==> src/rtl/sp1_ram_arb_pkg.sv <==
// Shared constants and grant helpers for the sp1_ram two-port arbiter.
// Default AW/DW and port indices live here so every file agrees on them.
package sp1_ram_arb_pkg;

  localparam int SP1_AW = 8;
  localparam int SP1_DW = 32;

  localparam logic ARB_P0 = 1'b0;
  localparam logic ARB_P1 = 1'b1;

  typedef logic [1:0] req_vec_t;

  // Round-robin pick: on contention the port that did not win last time goes.
  // Any non-1 request bit (including X in simulation) falls into default = no grant.
  function automatic req_vec_t rr_pick(input req_vec_t req, input logic lgnt);
    req_vec_t g;
    case (req)
      2'b01:   g = 2'b01;
      2'b10:   g = 2'b10;
      2'b11:   g = (lgnt == ARB_P1) ? 2'b01 : 2'b10;
      default: g = 2'b00;
    endcase
    return g;
  endfunction

  function automatic req_vec_t fixed_pick(input req_vec_t req);
    req_vec_t g;
    case (req)
      2'b01, 2'b11: g = 2'b01;
      2'b10:        g = 2'b10;
      default:      g = 2'b00;
    endcase
    return g;
  endfunction

endpackage

==> src/rtl/sp1_rr_arb2.sv <==
// Two-way grant logic. Round robin with an lgnt register when SP1_RAM_ARB_RR_EN
// is defined, otherwise fixed priority with port 0 winning.
module sp1_rr_arb2
  import sp1_ram_arb_pkg::*;
(
  input  logic       clk,
  input  logic       rst,
  input  logic [1:0] req,
  output logic [1:0] gnt
);

`ifdef SP1_RAM_ARB_RR_EN
  logic lgnt_reg;

  assign gnt = rr_pick(req, lgnt_reg);

  // lgnt only moves on granted cycles; idle cycles keep the last winner.
  always_ff @(posedge clk or posedge rst) begin
    if (rst) begin
      lgnt_reg <= ARB_P1;
    end else if (gnt[0]) begin
      lgnt_reg <= ARB_P0;
    end else if (gnt[1]) begin
      lgnt_reg <= ARB_P1;
    end
  end
`else
  logic unused_clk_rst;

  assign unused_clk_rst = &{1'b0, clk, rst};
  assign gnt = fixed_pick(req);
`endif

endmodule

==> src/rtl/sp1_ram_arb.sv <==
// Two-requester front end for sp1_ram: grant, pin mux, read-return routing and hold
// registers. Arbitration mode selected by SP1_RAM_ARB_RR_EN (see sp1_rr_arb2).
module sp1_ram_arb
  import sp1_ram_arb_pkg::*;
#(
  parameter int AW = SP1_AW,
  parameter int DW = SP1_DW
) (
  input  logic          clk,
  input  logic          rst,
  input  logic          req0,
  input  logic          req1,
  input  logic          we0,
  input  logic          we1,
  input  logic [AW-1:0] adrs0,
  input  logic [AW-1:0] adrs1,
  input  logic [DW-1:0] din0,
  input  logic [DW-1:0] din1,
  output logic          gnt0,
  output logic          gnt1,
  output logic          rvalid0,
  output logic          rvalid1,
  output logic [DW-1:0] rdata0,
  output logic [DW-1:0] rdata1,
  output logic          ram_cs,
  output logic          ram_we,
  output logic [AW-1:0] ram_adrs,
  output logic [DW-1:0] ram_din,
  input  logic [DW-1:0] ram_dout
);

  logic [1:0]    gnt;
  logic [1:0]    we_v;
  logic [1:0]    rvalid;
  logic [DW-1:0] rdata_v [2];
  logic          rd_pend_reg;
  logic          rd_port_reg;

  assign we_v = {we1, we0};

  sp1_rr_arb2 u_arb (
    .clk (clk),
    .rst (rst),
    .req ({req1, req0}),
    .gnt (gnt)
  );

  assign gnt0 = gnt[0];
  assign gnt1 = gnt[1];

  // Pins are forced to zero when nobody is granted so the RAM never sees X.
  always_comb begin
    ram_cs   = |gnt;
    ram_we   = 1'b0;
    ram_adrs = '0;
    ram_din  = '0;
    if (gnt[0]) begin
      ram_we   = we0;
      ram_adrs = adrs0;
      ram_din  = din0;
    end else if (gnt[1]) begin
      ram_we   = we1;
      ram_adrs = adrs1;
      ram_din  = din1;
    end
  end

  // Captured at the same edge sp1_ram registers dout, so rvalid lines up with the data.
  always_ff @(posedge clk or posedge rst) begin
    if (rst) begin
      rd_pend_reg <= 1'b0;
      rd_port_reg <= ARB_P0;
    end else begin
      rd_pend_reg <= |(gnt & ~we_v);
      rd_port_reg <= gnt[1] ? ARB_P1 : ARB_P0;
    end
  end

  generate
    for (genvar gi = 0; gi < 2; gi++) begin : g_port
      logic [DW-1:0] hold_reg;

      assign rvalid[gi]  = rd_pend_reg && (rd_port_reg == 1'(gi));
      assign rdata_v[gi] = rvalid[gi] ? ram_dout : hold_reg;

      always_ff @(posedge clk or posedge rst) begin
        if (rst) begin
          hold_reg <= '0;
        end else if (rvalid[gi]) begin
          hold_reg <= ram_dout;
        end
      end
    end
  endgenerate

  assign rvalid0 = rvalid[0];
  assign rvalid1 = rvalid[1];
  assign rdata0  = rdata_v[0];
  assign rdata1  = rdata_v[1];

endmodule

==> config.mk <==
export PLATFORM = asap7
export DESIGN_NAME = sp1_ram_arb
export DESIGN_NICKNAME = d
export VERILOG_FILES = /design/src/rtl/sp1_ram_arb_pkg.sv /design/src/rtl/sp1_rr_arb2.sv /design/src/rtl/sp1_ram_arb.sv
export SDC_FILE = /design/constraint.sdc
export NUM_CORES = 1
export LEC_CHECK = 0
export ABC_AREA = 0
export BUFFER_PORTS_ARGS = -buffer_cell BUFx2_ASAP7_75t_R
export CAP_MARGIN = 0
export CORE_MARGIN = 1
export CORE_UTILIZATION = 41
export CORNER = TC
export DETAILED_ROUTE_END_ITERATION = 8
export PLACE_DENSITY = 0.88
export SYNTH_ARGS = -nofsm -noshare
export SYNTH_HDL_FRONTEND = slang
export SYNTH_HIERARCHICAL = 1
export SYNTH_MINIMUM_KEEP_SIZE = 0
export SYNTH_SLANG_ARGS = --single-unit
==> constraint.sdc <==
# times in ps, capacitances in fF
create_clock -name clk -period 200 [get_ports clk]
set_clock_uncertainty 20 [all_clocks]
set_input_delay 20 -clock clk [delete_from_list [all_inputs] [get_ports clk]]
set_output_delay 20 -clock clk [all_outputs]
set_load 3 [all_outputs]
==> asap7_excerpts/config.mk <==
# Some lines of asap7/config.mk
# A value set with ?= is a default, which the design's own settings replace.
export DONT_USE_CELLS          = *x1p*_ASAP7* *xp*_ASAP7*
export DONT_USE_CELLS          += SDF* ICG*
export PLACE_DENSITY ?= 0.60
export MIN_ROUTING_LAYER       ?= M2
export MIN_CLK_ROUTING_LAYER   ?= M4
export MAX_ROUTING_LAYER       ?= M7
==> asap7_excerpts/tech.lef <==
# Some lines of asap7/lef/asap7_tech_1x_201209.lef
LAYER M1
  TYPE ROUTING ;
  DIRECTION VERTICAL ;
  PITCH 0.036 ;
  WIDTH 0.018 ;
END M1
LAYER M2
  TYPE ROUTING ;
  DIRECTION HORIZONTAL ;
  WIDTH 0.018 ;
  PITCH 0.045 0.036 ;
END M2
LAYER M3
  TYPE ROUTING ;
  DIRECTION VERTICAL ;
  PITCH 0.036 ;
  WIDTH 0.018 ;
END M3
LAYER M4
  TYPE ROUTING ;
  DIRECTION HORIZONTAL ;
  PITCH 0.048 ;
  WIDTH 0.024 ;
END M4
LAYER M5
  TYPE ROUTING ;
  DIRECTION VERTICAL ;
  PITCH 0.048 ;
  WIDTH 0.024 ;
END M5
LAYER M6
  TYPE ROUTING ;
  DIRECTION HORIZONTAL ;
  PITCH 0.064 ;
  WIDTH 0.032 ;
END M6
LAYER M7
  TYPE ROUTING ;
  DIRECTION VERTICAL ;
  PITCH 0.064 ;
  WIDTH 0.032 ;
  TYPE ROUTING ;
  DIRECTION VERTICAL ;
END M7
# Some lines of asap7/lef/asap7sc7p5t_28_R_1x_220121a.lef
SITE asap7sc7p5t
  CLASS CORE ;
  SIZE 0.054 BY 0.270 ;
END asap7sc7p5t
==> asap7_excerpts/setRC.tcl <==
# Some lines of asap7/setRC.tcl
# kohm/um and fF/um, for estimates until the routed wires are extracted.
set_layer_rc -layer M2 -resistance 4.62311E-02 -capacitance 1.84542E-01
set_layer_rc -layer M3 -resistance 3.63251E-02 -capacitance 1.53955E-01
set_layer_rc -layer M4 -resistance 2.03083E-02 -capacitance 1.89434E-01
set_layer_rc -layer M5 -resistance 1.93005E-02 -capacitance 1.71593E-01
set_layer_rc -layer M6 -resistance 1.18619E-02 -capacitance 1.76146E-01
set_layer_rc -layer M7 -resistance 1.25311E-02 -capacitance 1.47030E-01
set_wire_rc -signal -resistance 3.23151E-02 -capacitance 1.73323E-01
set_wire_rc -clock -resistance 5.13971E-02 -capacitance 1.44549E-01
==> asap7_excerpts/cells.lib <==
/* An excerpt, not the whole library; the values are those that the flow read. It holds, for a
   selection of cell families, the type with the most total area after synthesis of run 1. Some
   cells of the worst setup path after layout of run 1 are included. Some of that path's arcs have
   their delay table, in full. Further tables are examples, with their first few index points only.
   Units and nominal conditions, the same in each file, are given once. Everything else is left out.
   */
/* asap7/lib/NLDM/asap7sc7p5t_AO_RVT_TT_nldm_211120.lib.gz */
library (asap7sc7p5t_AO_RVT_TT_nldm_211120) {
  delay_model : table_lookup;
  capacitive_load_unit (1,ff);
  leakage_power_unit : "1pW";
  time_unit : "1ps";
  voltage_unit : "1V";
  nom_temperature : 25;
  nom_voltage : 0.7;
  operating_conditions (PVT_0P7V_25C) {
    process : 1;
    temperature : 25;
    voltage : 0.7;
  }
  lu_table_template (delay_template_7x7_x1) {
    variable_1 : input_net_transition;
    variable_2 : total_output_net_capacitance;
  }
  power_lut_template (power_template_7x7_x1) {
    variable_1 : input_transition_time;
    variable_2 : total_output_net_capacitance;
  }
  cell (AO21x1_ASAP7_75t_R) {
    area : 0.08748;
    leakage_power () {
      value : 121.333;
    }
    pin (Y) {
      direction : output;
      function : "(A1 * A2) + (B)";
      internal_power () {
        related_pin : "B";
        when : "(!A1 * !A2)";
        rise_power (power_template_7x7_x1) {
          index_1 ("5, 10, 20");
          index_2 ("0.72, 1.44");
          values ( \
            "0.101072, 0.105126", \
            "0.096912, 0.100737", \
            "0.092836, 0.0960597" \
          );
        }
      }
    }
    pin (A1) {
      direction : input;
      capacitance : 0.556025;
    }
    pin (A2) {
      direction : input;
      capacitance : 0.57002;
    }
    pin (B) {
      direction : input;
      capacitance : 0.570737;
    }
  }
  cell (AO21x2_ASAP7_75t_R) {
    area : 0.10206;
    pin (Y) {
      direction : output;
      function : "(A1 * A2) + (B)";
      timing () {
        related_pin : "A2";
        timing_sense : positive_unate;
        timing_type : combinational;
        cell_rise (delay_template_7x7_x1) {
          index_1 ("5, 10, 20, 40, 80, 160, 320");
          index_2 ("1.44, 2.88, 5.76, 11.52, 23.04, 46.08, 92.16");
          values ( \
            "20.2713, 23.9387, 30.2873, 42.0442, 64.9979, 110.64, 201.798", \
            "21.8529, 25.5125, 31.8689, 43.641, 66.5521, 112.191, 203.358", \
            "24.8748, 28.5894, 34.9262, 46.6933, 69.65, 115.296, 206.463", \
            "30.2295, 33.9394, 40.3208, 52.0807, 75.034, 120.829, 212.002", \
            "37.2741, 41.0506, 47.4901, 59.4096, 82.4979, 128.209, 219.327", \
            "46.685, 50.6891, 57.2501, 69.0967, 92.1666, 138.123, 229.31", \
            "58.9256, 63.477, 70.4115, 82.3776, 105.074, 150.997, 242.521" \
          );
        }
      }
    }
    pin (A1) {
      direction : input;
      capacitance : 0.556339;
    }
    pin (A2) {
      direction : input;
      capacitance : 0.5718;
    }
    pin (B) {
      direction : input;
      capacitance : 0.572446;
    }
  }
}
/* asap7/lib/NLDM/asap7sc7p5t_INVBUF_RVT_TT_nldm_220122.lib.gz */
library (asap7sc7p5t_INVBUF_RVT_TT_nldm_211120) {
  lu_table_template (delay_template_7x7_x1) {
    variable_1 : input_net_transition;
    variable_2 : total_output_net_capacitance;
  }
  cell (BUFx4_ASAP7_75t_R) {
    area : 0.10206;
    pin (Y) {
      direction : output;
      function : "A";
      timing () {
        related_pin : "A";
        timing_sense : positive_unate;
        timing_type : combinational;
        cell_rise (delay_template_7x7_x1) {
          index_1 ("5, 10, 20, 40, 80, 160, 320");
          index_2 ("2.88, 5.76, 11.52, 23.04, 46.08, 92.16, 184.32");
          values ( \
            "23.7587, 27.5835, 34.109, 46.0553, 69.2477, 115.287, 207.132", \
            "25.4088, 29.4016, 35.8348, 47.7925, 71.0026, 117.017, 208.998", \
            "28.9771, 32.7854, 39.2986, 51.2578, 74.4463, 120.468, 212.361", \
            "35.6106, 39.4194, 45.9622, 57.8366, 80.9503, 126.823, 218.753", \
            "45.6689, 49.6695, 56.3117, 68.2579, 91.2404, 137.248, 229.125", \
            "59.2667, 63.6185, 70.3686, 82.6114, 105.562, 151.419, 242.973", \
            "76.7032, 81.6944, 89.2514, 101.57, 124.54, 170.265, 262.29" \
          );
        }
      }
    }
    pin (A) {
      direction : input;
      capacitance : 0.538751;
    }
  }
}
/* asap7/lib/NLDM/asap7sc7p5t_SEQ_RVT_TT_nldm_220123.lib */
library (asap7sc7p5t_SEQ_RVT_TT_nldm_220123) {
  power_lut_template (passive_power_template_7x1) {
    variable_1 : input_transition_time;
  }
  cell (DFFASRHQNx1_ASAP7_75t_R) {
    area : 0.37908;
    leakage_power () {
      value : 288.555;
    }
    pin (QN) {
      direction : output;
      function : "IQN";
    }
    pin (CLK) {
      direction : input;
      capacitance : 0.462899;
      internal_power () {
        when : "(!D * !RESETN * !SETN * !QN)";
        rise_power (passive_power_template_7x1) {
          index_1 ("5, 10, 20");
          values ( \
            "0.267014, 0.264108, 0.259228" \
          );
        }
      }
    }
    pin (D) {
      direction : input;
      capacitance : 0.561679;
    }
    pin (RESETN) {
      direction : input;
      capacitance : 0.73979;
    }
    pin (SETN) {
      direction : input;
      capacitance : 1.07945;
    }
    ff (IQN,IQNN) {
      clear : "!SETN";
      clocked_on : "CLK";
      next_state : "!D";
      preset : "!RESETN";
    }
  }
}
/* asap7/lib/NLDM/asap7sc7p5t_SIMPLE_RVT_TT_nldm_211120.lib.gz */
library (asap7sc7p5t_SIMPLE_RVT_TT_nldm_211120) {
  lu_table_template (delay_template_7x7_x1) {
    variable_1 : input_net_transition;
    variable_2 : total_output_net_capacitance;
  }
  cell (AND3x1_ASAP7_75t_R) {
    area : 0.08748;
    leakage_power () {
      value : 100.76;
    }
    pin (Y) {
      direction : output;
      function : "(A * B * C)";
    }
    pin (A) {
      direction : input;
      capacitance : 0.589755;
    }
    pin (B) {
      direction : input;
      capacitance : 0.553015;
    }
    pin (C) {
      direction : input;
      capacitance : 0.55229;
    }
  }
  cell (NOR2x2_ASAP7_75t_R) {
    area : 0.1458;
    pin (Y) {
      direction : output;
      function : "(!A * !B)";
      timing () {
        related_pin : "B";
        timing_sense : negative_unate;
        timing_type : combinational;
        cell_rise (delay_template_7x7_x1) {
          index_1 ("5, 10, 20, 40, 80, 160, 320");
          index_2 ("1.44, 2.88, 5.76, 11.52, 23.04, 46.08, 92.16");
          values ( \
            "8.34589, 11.2507, 17.0118, 28.2723, 50.7796, 95.738, 185.601", \
            "9.89096, 12.8734, 18.6496, 29.9308, 52.5435, 97.4514, 187.264", \
            "12.4282, 16.01, 21.7877, 33.1574, 55.6265, 100.49, 190.381", \
            "15.8227, 20.4957, 27.949, 39.6375, 62.1807, 107.256, 196.874", \
            "20.1114, 26.5314, 36.6688, 52.0416, 75.9927, 120.925, 210.315", \
            "25.5267, 34.1195, 47.5992, 68.4126, 100.217, 147.987, 238.288", \
            "32.1251, 43.3743, 61.5303, 89.5269, 132.023, 196.224, 293.337" \
          );
        }
      }
    }
    pin (A) {
      direction : input;
      capacitance : 1.93079;
    }
    pin (B) {
      direction : input;
      capacitance : 2.05083;
    }
  }
}
# Use of the excerpt's cells after synthesis of run 1

Instances and area:

| cell                          | count | total area (sq um) |
|---|---|---|
| DFFASRHQNx1                   | 66    | 25.019 |
| AO21x1                        | 65    | 5.686 |
| AND3x1                        | 32    | 2.799 |
| NOR2x2                        | 1     | 0.146 |
| types not in the excerpt (16) | 143   | 13.064 |
| all cells                     | 307   | 46.714 |

# Cell delays on the worst setup path of the routed design of run 1

Loads are pin plus wire capacitance. Wire resistance can move a delay away from a plain table lookup.

Path kind: reg2out
Launch clock arrival: 60.3 ps

Arcs:

| cell        | timing arc | edges      | wire delay to the input (ps) | slew at the input (ps) | load (fF) | cell delay (ps) | arrival at the output (ps) |
|---|---|---|---|---|---|---|---|
| DFFASRHQNx1 | CLK->QN    | rise->fall | 0.0                          | 20.3                   | 4.18      | 78.3            | 138.7 |
| NOR2x2      | B->Y       | fall->rise | 0.2                          | 48.4                   | 6.87      | 32.0            | 170.9 |
| BUFx4       | A->Y       | rise->rise | 0.5                          | 42.4                   | 13.59     | 47.5            | 218.9 |
| AO21x2      | A2->Y      | rise->rise | 2.6                          | 39.7                   | 1.65      | 30.6            | 252.1 |
| BUFx2       | A->Y       | rise->rise | 0.3                          | 13.6                   | 3.50      | 24.5            | 276.9 |

Arrival time: 277.4 ps
Data required time: 160.0 ps
Path slack: -117.4 ps

==> impl_metrics.py, run 1 <==
metrics = {
    "run_status": {
        "status": "finished, violations left",
        "violations": "setup timing",
    },
    "drt": {
        "wl_per_cell_um": 2.05,
        "first_pass_iters": 4,
        "drc": 0,
        "ant_nets": 0,
        "first_iter_violations": 145,
        "m2_length_um": 483,
        "wl_m3_um": 836,
        "routed_via_density": 6.15,
        "wl_um": 1670,
        "dr_wl_m4_um": 279,
        "num_vias": 5016,
    },
    "worst_setup_path": {
        "critPathArrivalTime_ps": 277,
        "ff2ff_setup_slack_ps": -46,
        "path_class": "reg -> out",
        "crit_path_max_fanout": 16,
        "rr_worst_depth": 5,
        "r2r-end": "g_port[0].hold_reg[11]$_DFF_PP0_",
        "timing.rr.start": "rd_port_reg$_DFF_PP0_",
        "start_kind": "register",
        "cp.required_ps": 160,
        "cp-end-kind": "primary output",
    },
    "clock_tree": {
        "tritoncts": "built",
        "clk_latency_ps": 60,
        "h-tree-depth": 3,
        "clk_pin_slew_ps": 20,
        "cts_root_buf": "BUFx4",
        "clockBufferDepth": 2,
        "cts-buffers-inserted": 9,
        "cts_sinks": 66,
    },
    "die": {
        "row_count": 39,
        "die_h_um": 12.7,
        "design.core.area_um2": 112,
        "start_util": 0.417,
        "num_io_pins": 228,
        "fp.dieW_um": 12.7,
        "dieArea_um2": 161,
    },
    "placed_design": {
        "dpl.hpwl_um": 1080,
        "place.gp.congestion": 0.616,
        "io_buffers": 227,
        "dpl-instance-area_um2": 69.3,
    },
    "logic_synthesis": {
        "synthMostInstantiatedCell": "DFFASRHQNx1",
        "syn_area_um2": 46.7,
        "synthFlopType": "DFFASRHQNx1",
        "synth-seq-cells": 66,
        "synth_top_area_frac": 0.536,
        "ys_warn_count": 33,
        "seq_area_frac_synth": 0.536,
        "synth.distinct_cells": 20,
        "async_flop_share": 1.00,
        "synth.largest_area_cell": "DFFASRHQNx1",
        "synth_area_leaders": "DFFASRHQNx1, AO21x1, AO22x1",
        "syn_avg_cell_area_um2": 0.152,
        "ys_top_cells_by_count": "DFFASRHQNx1, AO21x1, AO22x1, INVx1",
        "synth_cells": 307,
    },
    "final_layout": {
        "multiInputGateArea_um2": 17.8,
        "final_layout_size_suffix_gt1_frac": 0.575,
        "nets": 852,
        "nFillCells": 452,
        "diodes": 0,
        "seq_area_um2": 25.0,
        "syn2layout_area_growth_pct": 78.7,
        "largest_reg_flops": 64,
        "design_area_um2": 83.5,
    },
    "min_path": {
        "worstHoldStart": "req0",
        "hp-class": "in -> reg",
        "hold_depth": 6,
        "worst_hold_path.endpoint": "rd_pend_reg$_DFF_PP0_",
    },
    "sta": {
        "finalCritPeriodShare": 1.59,
        "hold_viol": 0,
        "layout_min_cycle_time_ps": 317,
        "max_clock_freq_mhz": 3150,
        "setup_ws_ps": -117,
        "final-setup-viol-count": 130,
        "hold_slack_ps": 7.41,
        "maxSlewViolCount": 0,
        "maxSlewHeadroom": 0.738,
        "rsz0062_at_grt": "yes",
        "worstMarginPinSlew_ps": 84.0,
    },
    "pwr": {
        "powerDensity_nw_per_um2": 15500,
        "vdd_drop_max_mv": 9.44,
        "p_leak_nw": 66.6,
    },
    "global_route": {
        "grt_pass1_wl_um": 2440,
        "grt_max_degree": 44,
        "grt_overflow": 0,
        "grt_usage": 0.118,
        "grt_pass1_vias": 5018,
    },
    "flow_run": {
        "cap_viol_max_count": 0,
    },
}
-- metrics by stage --
stage                util  power (mW)  std cells  TNS [ps]  worst slack, ps
global placement    0.618       0.901        683     -3698            -42.4
CTS                 0.717        1.26        798     -8149             -110
floorplan               -       0.716        372     -2287            -21.7
finish              0.745        1.29        815     -9360             -117
detailed placement  0.618       0.908        683     -4117            -42.9
global route        0.745        1.33        815    -10118             -125
-- worst max path at each step --
| stage | startpoint | to | slack (ps) | cells after the start |
|---|---|---|---|---|
| floorplan | rd_pend_reg$_DFF_PP0_ | g_port[0].hold_reg[6]$_DFF_PP0_ | -22 | 4 |
| global placement | rd_port_reg$_DFF_PP0_ | rdata0[23] | -42 | 5 |
| detailed placement | rd_port_reg$_DFF_PP0_ | rdata0[23] | -43 | 5 |
| CTS | rd_pend_reg$_DFF_PP0_ | rdata0[5] | -110 | 5 |
| global route | rd_port_reg$_DFF_PP0_ | rdata0[2] | -125 | 5 |
| finish | rd_port_reg$_DFF_PP0_ | rdata1[24] | -117 | 4 |
-- worst max-delay path, cell delays in order, from the launching register on --
cell and delay, ps:
DFFASRHQNx1 78, NOR2x2 32, BUFx4 47, AO21x2 31
BUFx2 25
-- where the power goes --
group	total [mW]	switching (mW)	internal, mW	leakage, nW
sequential	0.436	0.0293	0.407	11.2
combinational	0.573	0.270	0.303	53.3
clock	0.285	0.131	0.154	2.20
-- routing by layer --
layer,track usage,vias to the layer above,part of all wire
M5,0.0393,0,0.043
M2,0.219,2572,0.29
M6,0,0,0
M4,0.0667,103,0.17
M1,-,1825,-
M7,0,-,0
M3,0.255,516,0.50
-- cells by family after synthesis --
group,after synthesis,share of synthesized area
AND/OR/NAND/NOR,69,0.132
AO/OA/AOI/OAI,107,0.239
flip-flops,66,0.536
buffers and inverters,64,0.0924
other,1,0.000936
-- timing repair --
item,in CTS,in global routing
hold endpoints to repair,132,0
hold buffers,96,0
resized for setup,102,52
setup endpoints to repair,170,170
setup buffers,0,16
pin swaps,13,21
cloned,5,6
-- cell type report --
cell class,count,share of cell area
clock buffers,13,0.0197
clock inverters,1,0.00105
inverters,38,0.0210
multi-input cells,176,0.214
flip-flops and latches,66,0.300
well taps,78,0.0272
tie cells,66,0.0346
repair buffers,377,0.383
-- cell usage in the layout, fill, tap and decap left out, types with 2 or more instances in the layout --
cell type    instances
BUFx2              233
BUFx3              112
DFFASRHQNx1         66
TIEHIx1             66
AO21x1              54
INVx1               34
AND3x1              32
NOR2x1              31
AO22x1              29
BUFx6f              26
AO21x2              11
AO22x2              11
BUFx4               10
BUFx12f              5
BUFx8                3
NOR2x2               2
INVx2                2
INVx3                2
AND2x4               2
Power figures use the tool's default switching activity.
==> inputs of run 2 (changes only) <==
Settings changed: SETUP_SLACK_MARGIN set to 30.0.
Clock period 200 ps to 280 ps, I/O delays scaled along.
==> run 2 against run 1 <==
  * The run still ends with setup timing unresolved
  * Largest cell class unchanged
  * Routed wire length decreased by 6.6%
  * Largest power group unchanged
  * Power decreased by 30%
  * Flip-flop and latch count unchanged
  * Worst setup slack improved by 66 ps
  * Critical path type unchanged
  * Critical endpoint is now rdata0[18]
==> impl_metrics.py, run 2 (synthesis results as in run 1) <==
metrics = {
    "run_status": {
        "status": "finished, violations left",
        "violations": "setup timing",
    },
    "sta": {
        "max_clock_freq_mhz": 3020,
        "hold_viol": 0,
        "final-setup-viol-count": 66,
        "setup-tns-final_ps": -2544,
        "finalCritPeriodShare": 1.18,
        "maxSlewHeadroom": 0.719,
        "maxSlewViolCount": 0,
        "setup_ws_ps": -51.2,
        "rsz0062_at_grt": "yes",
        "worstMarginPinSlew_ps": 89.8,
        "layout_min_cycle_time_ps": 331,
    },
    "clock_tree": {
        "cts_root_buf": "BUFx4",
        "h-tree-depth": 3,
        "cts_sinks": 66,
        "cts-buffers-inserted": 9,
        "tritoncts": "built",
        "clk_latency_ps": 61,
        "clk_pin_slew_ps": 20,
        "clockBufferDepth": 2,
    },
    "worst_setup_path": {
        "cp.required_ps": 232,
        "critPathMaxStageDelay_ps": 74,
        "critPathArrivalTime_ps": 283,
        "cp_slowest_cell": "DFFASRHQNx1",
        "crit_path_max_fanout": 26,
        "cp-end-kind": "primary output",
        "path_class": "reg -> out",
        "cp_cell_sequence": "INVx2, BUFx6f, NAND2x2, BUFx12f, AO21x1, BUFx3",
        "start_kind": "register",
    },
    "drt": {
        "ant_nets": 0,
        "drc": 0,
        "first_iter_violations": 72,
        "dr_wl_m4_um": 252,
        "wl_per_cell_um": 1.99,
        "m2_length_um": 455,
        "wl_m3_um": 766,
        "num_vias": 4766,
        "first_pass_iters": 4,
        "routed_via_density": 6.09,
        "wl_um": 1560,
        "highest_layer": "M5",
    },
    "global_route": {
        "grt_pass1_vias": 4782,
        "grt_max_degree": 44,
        "grt_usage": 0.114,
        "grt_overflow": 0,
        "grt_pass1_wl_um": 2360,
    },
    "final_layout": {
        "largest_reg_flops": 64,
        "final_layout_size_suffix_gt1_frac": 0.526,
        "syn2layout_area_growth_pct": 69.6,
        "nFillCells": 499,
        "final_core_util": 0.707,
        "diodes": 0,
        "nets": 819,
        "layout_common_cells": "BUFx2, BUFx3, DFFASRHQNx1, TIEHIx1, AO21x1",
        "stdcell_count": 783,
        "final_common_cell": "BUFx2",
    },
    "placed_design": {
        "place_inst": 663,
        "pre_cts_slack_ps": 12.4,
        "place.gp.congestion": 0.615,
        "dpl.hpwl_um": 1090,
        "io_buffers": 227,
    },
    "pwr": {
        "finalPower_mw": 0.907,
        "p_leak_nw": 59.0,
        "powerDensity_nw_per_um2": 11400,
        "vdd_drop_max_mv": 7.35,
    },
    "min_path": {
        "hp-class": "in -> reg",
    },
    "die": {
        "die_h_um": 12.7,
        "start_util": 0.417,
        "design.core.area_um2": 112,
        "fp.dieW_um": 12.7,
        "row_count": 39,
        "num_io_pins": 228,
        "dieArea_um2": 161,
    },
    "flow_run": {
        "cap_viol_max_count": 0,
    },
}
## run 2: cell count changes in the layout (fill, tap and decap cells not counted), sizes merged
| cell | previous run | this run |
|---|---|---|
| BUF | 390 | 359 |
| INV | 39 | 38 |
## run 2: repair_timing
| action | CTS | global route |
|---|---|---|
| endpoints found under the hold margin | 87 | 2 |
| cloned | 4 | 0 |
| gates resized for setup | 69 | 19 |
| endpoints found under the setup margin | 68 | 66 |
| hold buffers | 79 | 2 |
| setup buffers | 9 | 11 |
| pin swaps | 7 | 11 |
## run 2: per-stage QoR
| step | hold WS, ps | cell area (um^2) |
|---|---|---|
| final | 2.27 | 79.2 |
| after global routing | 0.102 | 79.2 |
| after CTS | 0.00784 | 77.7 |
| after detailed placement | 22.3 | 67.1 |
| after global placement | 21.8 | 67.1 |
| after floorplan | 2.73 | 49.6 |
## run 2: critical path, delay by kind of cell (launching register included)
kind | cells | cell delay [ps]
AOI/OAI and AO/OA | 1 | 35
and+or+nand+nor | 1 | 13
buffers and inverters | 4 | 87
DFF | 1 | 74
## run 2: where the power goes
| part | internal [mW] | total, mW | switching, mW |
|---|---|---|---|
| Clock | 0.124 | 0.218 | 0.0941 |
| Combinational | 0.190 | 0.376 | 0.186 |
| Sequential | 0.291 | 0.313 | 0.0219 |
| Total | 0.605 | 0.907 | 0.302 |
## run 2: path summary, 6_finish.rpt
path / slack (ps) / end / from / cells past startpoint
setup / recovery: -51 / rdata0[18] / rd_pend_reg$_DFF_PP0_ / 6
hold / removal: 2 / g_port[0].hold_reg[9]$_DFF_PP0_ / ram_dout[9] / 4
setup reg to reg: 30 / g_port[0].hold_reg[27]$_DFF_PP0_ / rd_pend_reg$_DFF_PP0_ / 7
hold reg to reg: 50 / g_port[0].hold_reg[28]$_DFF_PP0_ / g_port[0].hold_reg[28]$_DFF_PP0_ / 2
max in group asynchronous: 151 / g_port[1].hold_reg[19]$_DFF_PP0_ / rst / 7
min in group asynchronous: 15 / g_port[1].hold_reg[11]$_DFF_PP0_ / rst / 6
## run 2: metal layers
| layer | up-vias | track usage |
|---|---|---|
| M1 | 1760 | - |
| M2 | 2444 | 0.216 |
| M3 | 452 | 0.235 |
| M4 | 110 | 0.0685 |
| M5 | 0 | 0.0439 |
| M6 | 0 | 0 |
| M7 | - | 0 |
## run 2: cell type report
class                      instances  area, um^2  share of cell area
inverter                          38        1.71              0.0215
multi-input combinational        176        17.6               0.222
tap                               78        2.27              0.0287
clock buffer                      15        1.88              0.0237
tie                               66        2.89              0.0364
sequential                        66        25.0               0.316
timing repair buffer             344        27.8               0.351
==> inputs of run 3 (changes only) <==
Settings changed: CORE_UTILIZATION 41 to 48, PLACE_DENSITY 0.88 to 0.84.
Clock period 280 ps to 385 ps, I/O delays scaled along.
==> run 3 against run 2 <==
  * Cell area is 5.3% lower
  * Core utilization grew 7.8 points
  * Routed wire length decreased by 2.3%
  * Flip-flop and latch count is the same
  * The run now ends clean
  * Worst hold slack better by 1.3 ps
  * Critical endpoint is now rdata1[7]
  * Global-route usage grew 1.1 points
  * Sequential share of layout area is 1.8 points higher
  * Power decreased by 34%
  * Critical path type unchanged
==> impl_metrics.py, run 3 (synthesis results as in run 1) <==
metrics = {
    "sta": {
        "setup_ws_ps": 35.1,
        "max_clock_freq_mhz": 2860,
        "maxSlewHeadroom": 0.553,
        "final-setup-viol-count": 0,
        "layout_min_cycle_time_ps": 350,
        "finalCritPeriodShare": 0.909,
        "setup-tns-final_ps": 0,
        "rsz0062_at_grt": "yes",
        "worstMarginPinSlew_ps": 143,
        "maxSlewViolCount": 0,
        "hold_viol": 0,
    },
    "final_layout": {
        "syn2layout_area_growth_pct": 60.6,
        "largest_reg_flops": 64,
        "final_core_util": 0.785,
        "nFillCells": 445,
        "final_layout_size_suffix_gt1_frac": 0.518,
        "stdcell_count": 756,
        "design_area_um2": 75.0,
        "diodes": 0,
        "final_common_cell": "BUFx2",
        "layout_common_cells": "BUFx2, DFFASRHQNx1, TIEHIx1, AO21x1, AO22x1",
        "nets": 797,
    },
    "drt": {
        "ant_nets": 0,
        "drc": 0,
        "wl_um": 1530,
        "routed_via_density": 6.24,
        "first_pass_iters": 3,
        "wl_per_cell_um": 2.02,
        "first_iter_violations": 105,
        "num_vias": 4717,
    },
    "clock_tree": {
        "cts_root_buf": "BUFx2",
        "cts-buffers-inserted": 9,
        "clockBufferDepth": 2,
        "clk_pin_slew_ps": 39,
        "h-tree-depth": 3,
        "clk_latency_ps": 62,
        "cts_sinks": 66,
        "tritoncts": "built",
    },
    "run_status": {
        "status": "completed",
    },
    "pwr": {
        "p_leak_nw": 51.1,
        "powerDensity_nw_per_um2": 7990,
        "vdd_drop_max_mv": 2.89,
    },
    "placed_design": {
        "dpl-instance-area_um2": 66.4,
        "place_inst": 653,
        "pre_cts_slack_ps": 83.7,
        "place.gp.congestion": 0.674,
        "dpl.hpwl_um": 1060,
        "io_buffers": 227,
    },
    "worst_setup_path": {
        "critPathMaxStageDelay_ps": 87,
        "crit_path_max_fanout": 33,
        "cp-end-kind": "primary output",
        "start_kind": "register",
        "critPathArrivalTime_ps": 291,
        "path_class": "reg -> out",
        "cp.required_ps": 327,
        "cp_slowest_cell": "DFFASRHQNx1",
        "cp_cell_sequence": "NOR2x2, BUFx16f, NOR2x1, AO21x1, BUFx2",
        "rr_worst_depth": 3,
    },
    "min_path": {
        "hp-class": "in -> reg",
        "hold_depth": 4,
    },
    "die": {
        "design.core.area_um2": 95.5,
        "num_io_pins": 228,
        "dieArea_um2": 141,
        "fp.dieW_um": 11.9,
        "row_count": 36,
        "die_h_um": 11.9,
        "start_util": 0.489,
    },
    "global_route": {
        "grt_usage": 0.126,
        "grt_overflow": 0,
        "grt_pass1_vias": 4589,
        "grt_pass1_wl_um": 2240,
        "grt_max_degree": 66,
    },
    "flow_run": {
        "cap_viol_max_count": 0,
    },
}
-- run 3: changes by cell type in the layout (fill, tap and decap cells not counted), sizes merged --
| cell | change |
|---|---|
| BUF | -27 |
| INV | +6 |
-- run 3: metrics by stage --
| step | power, mW | hold WS (ps) |
|---|---|---|
| 2_1_floorplan | 0.370 | 13.2 |
| 3_3_place_gp | 0.450 | 32.8 |
| 3_5_place_dp | 0.452 | 33.5 |
| 4_1_cts | 0.590 | 0.704 |
| 5_1_grt | 0.616 | 0.390 |
| 6_report | 0.600 | 3.55 |
-- run 3: metal layers --
layer  part of all wire  GRT usage  routed length, um  vias up
M1                    -          -                  -     1717
M2                 0.28      0.239                428     2379
M3                 0.47      0.247                710      510
M4                 0.19     0.0942                296      111
M5                0.059     0.0434                 90        0
M6                    0          0                  0        0
M7                    0          0                  0        -
-- run 3: final cells by class --
class	instances	area, um^2	share of cell area
tie	66	2.89	0.0385
multi-input combinational	176	17.8	0.237
clock buffer	11	1.04	0.0138
tap	72	2.10	0.0280
timing repair inverter	1	0.0729	0.000972
clock inverter	5	0.437	0.00583
timing repair buffer	321	23.9	0.319
sequential	66	25.0	0.333
inverter	38	1.74	0.0231
-- run 3: worst max-delay path, delay by kind of cell (launching register included) --
family / cells / cell delay (ps)
flops: 1 / 87
compound gates: 1 / 29
buf+inv: 2 / 62
simple gates: 2 / 42
-- run 3: worst paths after layout --
path,start,to,slack [ps]
setup / recovery,rd_pend_reg$_DFF_PP0_,rdata1[7],35
hold / removal,ram_dout[21],g_port[0].hold_reg[21]$_DFF_PP0_,4
setup reg to reg,rd_port_reg$_DFF_PP0_,g_port[0].hold_reg[8]$_DFF_PP0_,145
hold reg to reg,g_port[0].hold_reg[31]$_DFF_PP0_,g_port[0].hold_reg[31]$_DFF_PP0_,49
max in group asynchronous,rst,g_port[0].hold_reg[9]$_DFF_PP0_,227
min in group asynchronous,rst,g_port[0].hold_reg[13]$_DFF_PP0_,16
-- run 3: where the power goes --
group          internal (mW)  switching (mW)  total [mW]
logic                  0.114           0.131       0.244
registers              0.210          0.0167       0.227
clock network         0.0495          0.0789       0.128
total                  0.374           0.226       0.600
-- run 3: what timing repair did --
item                                    4_1_cts  5_1_grt
gates cloned                                  1        1
setup buffers                                 1        3
hold buffers                                 76        5
endpoints found under the setup margin       64       60
endpoints found under the hold margin        96        5
resized for setup                             4       13
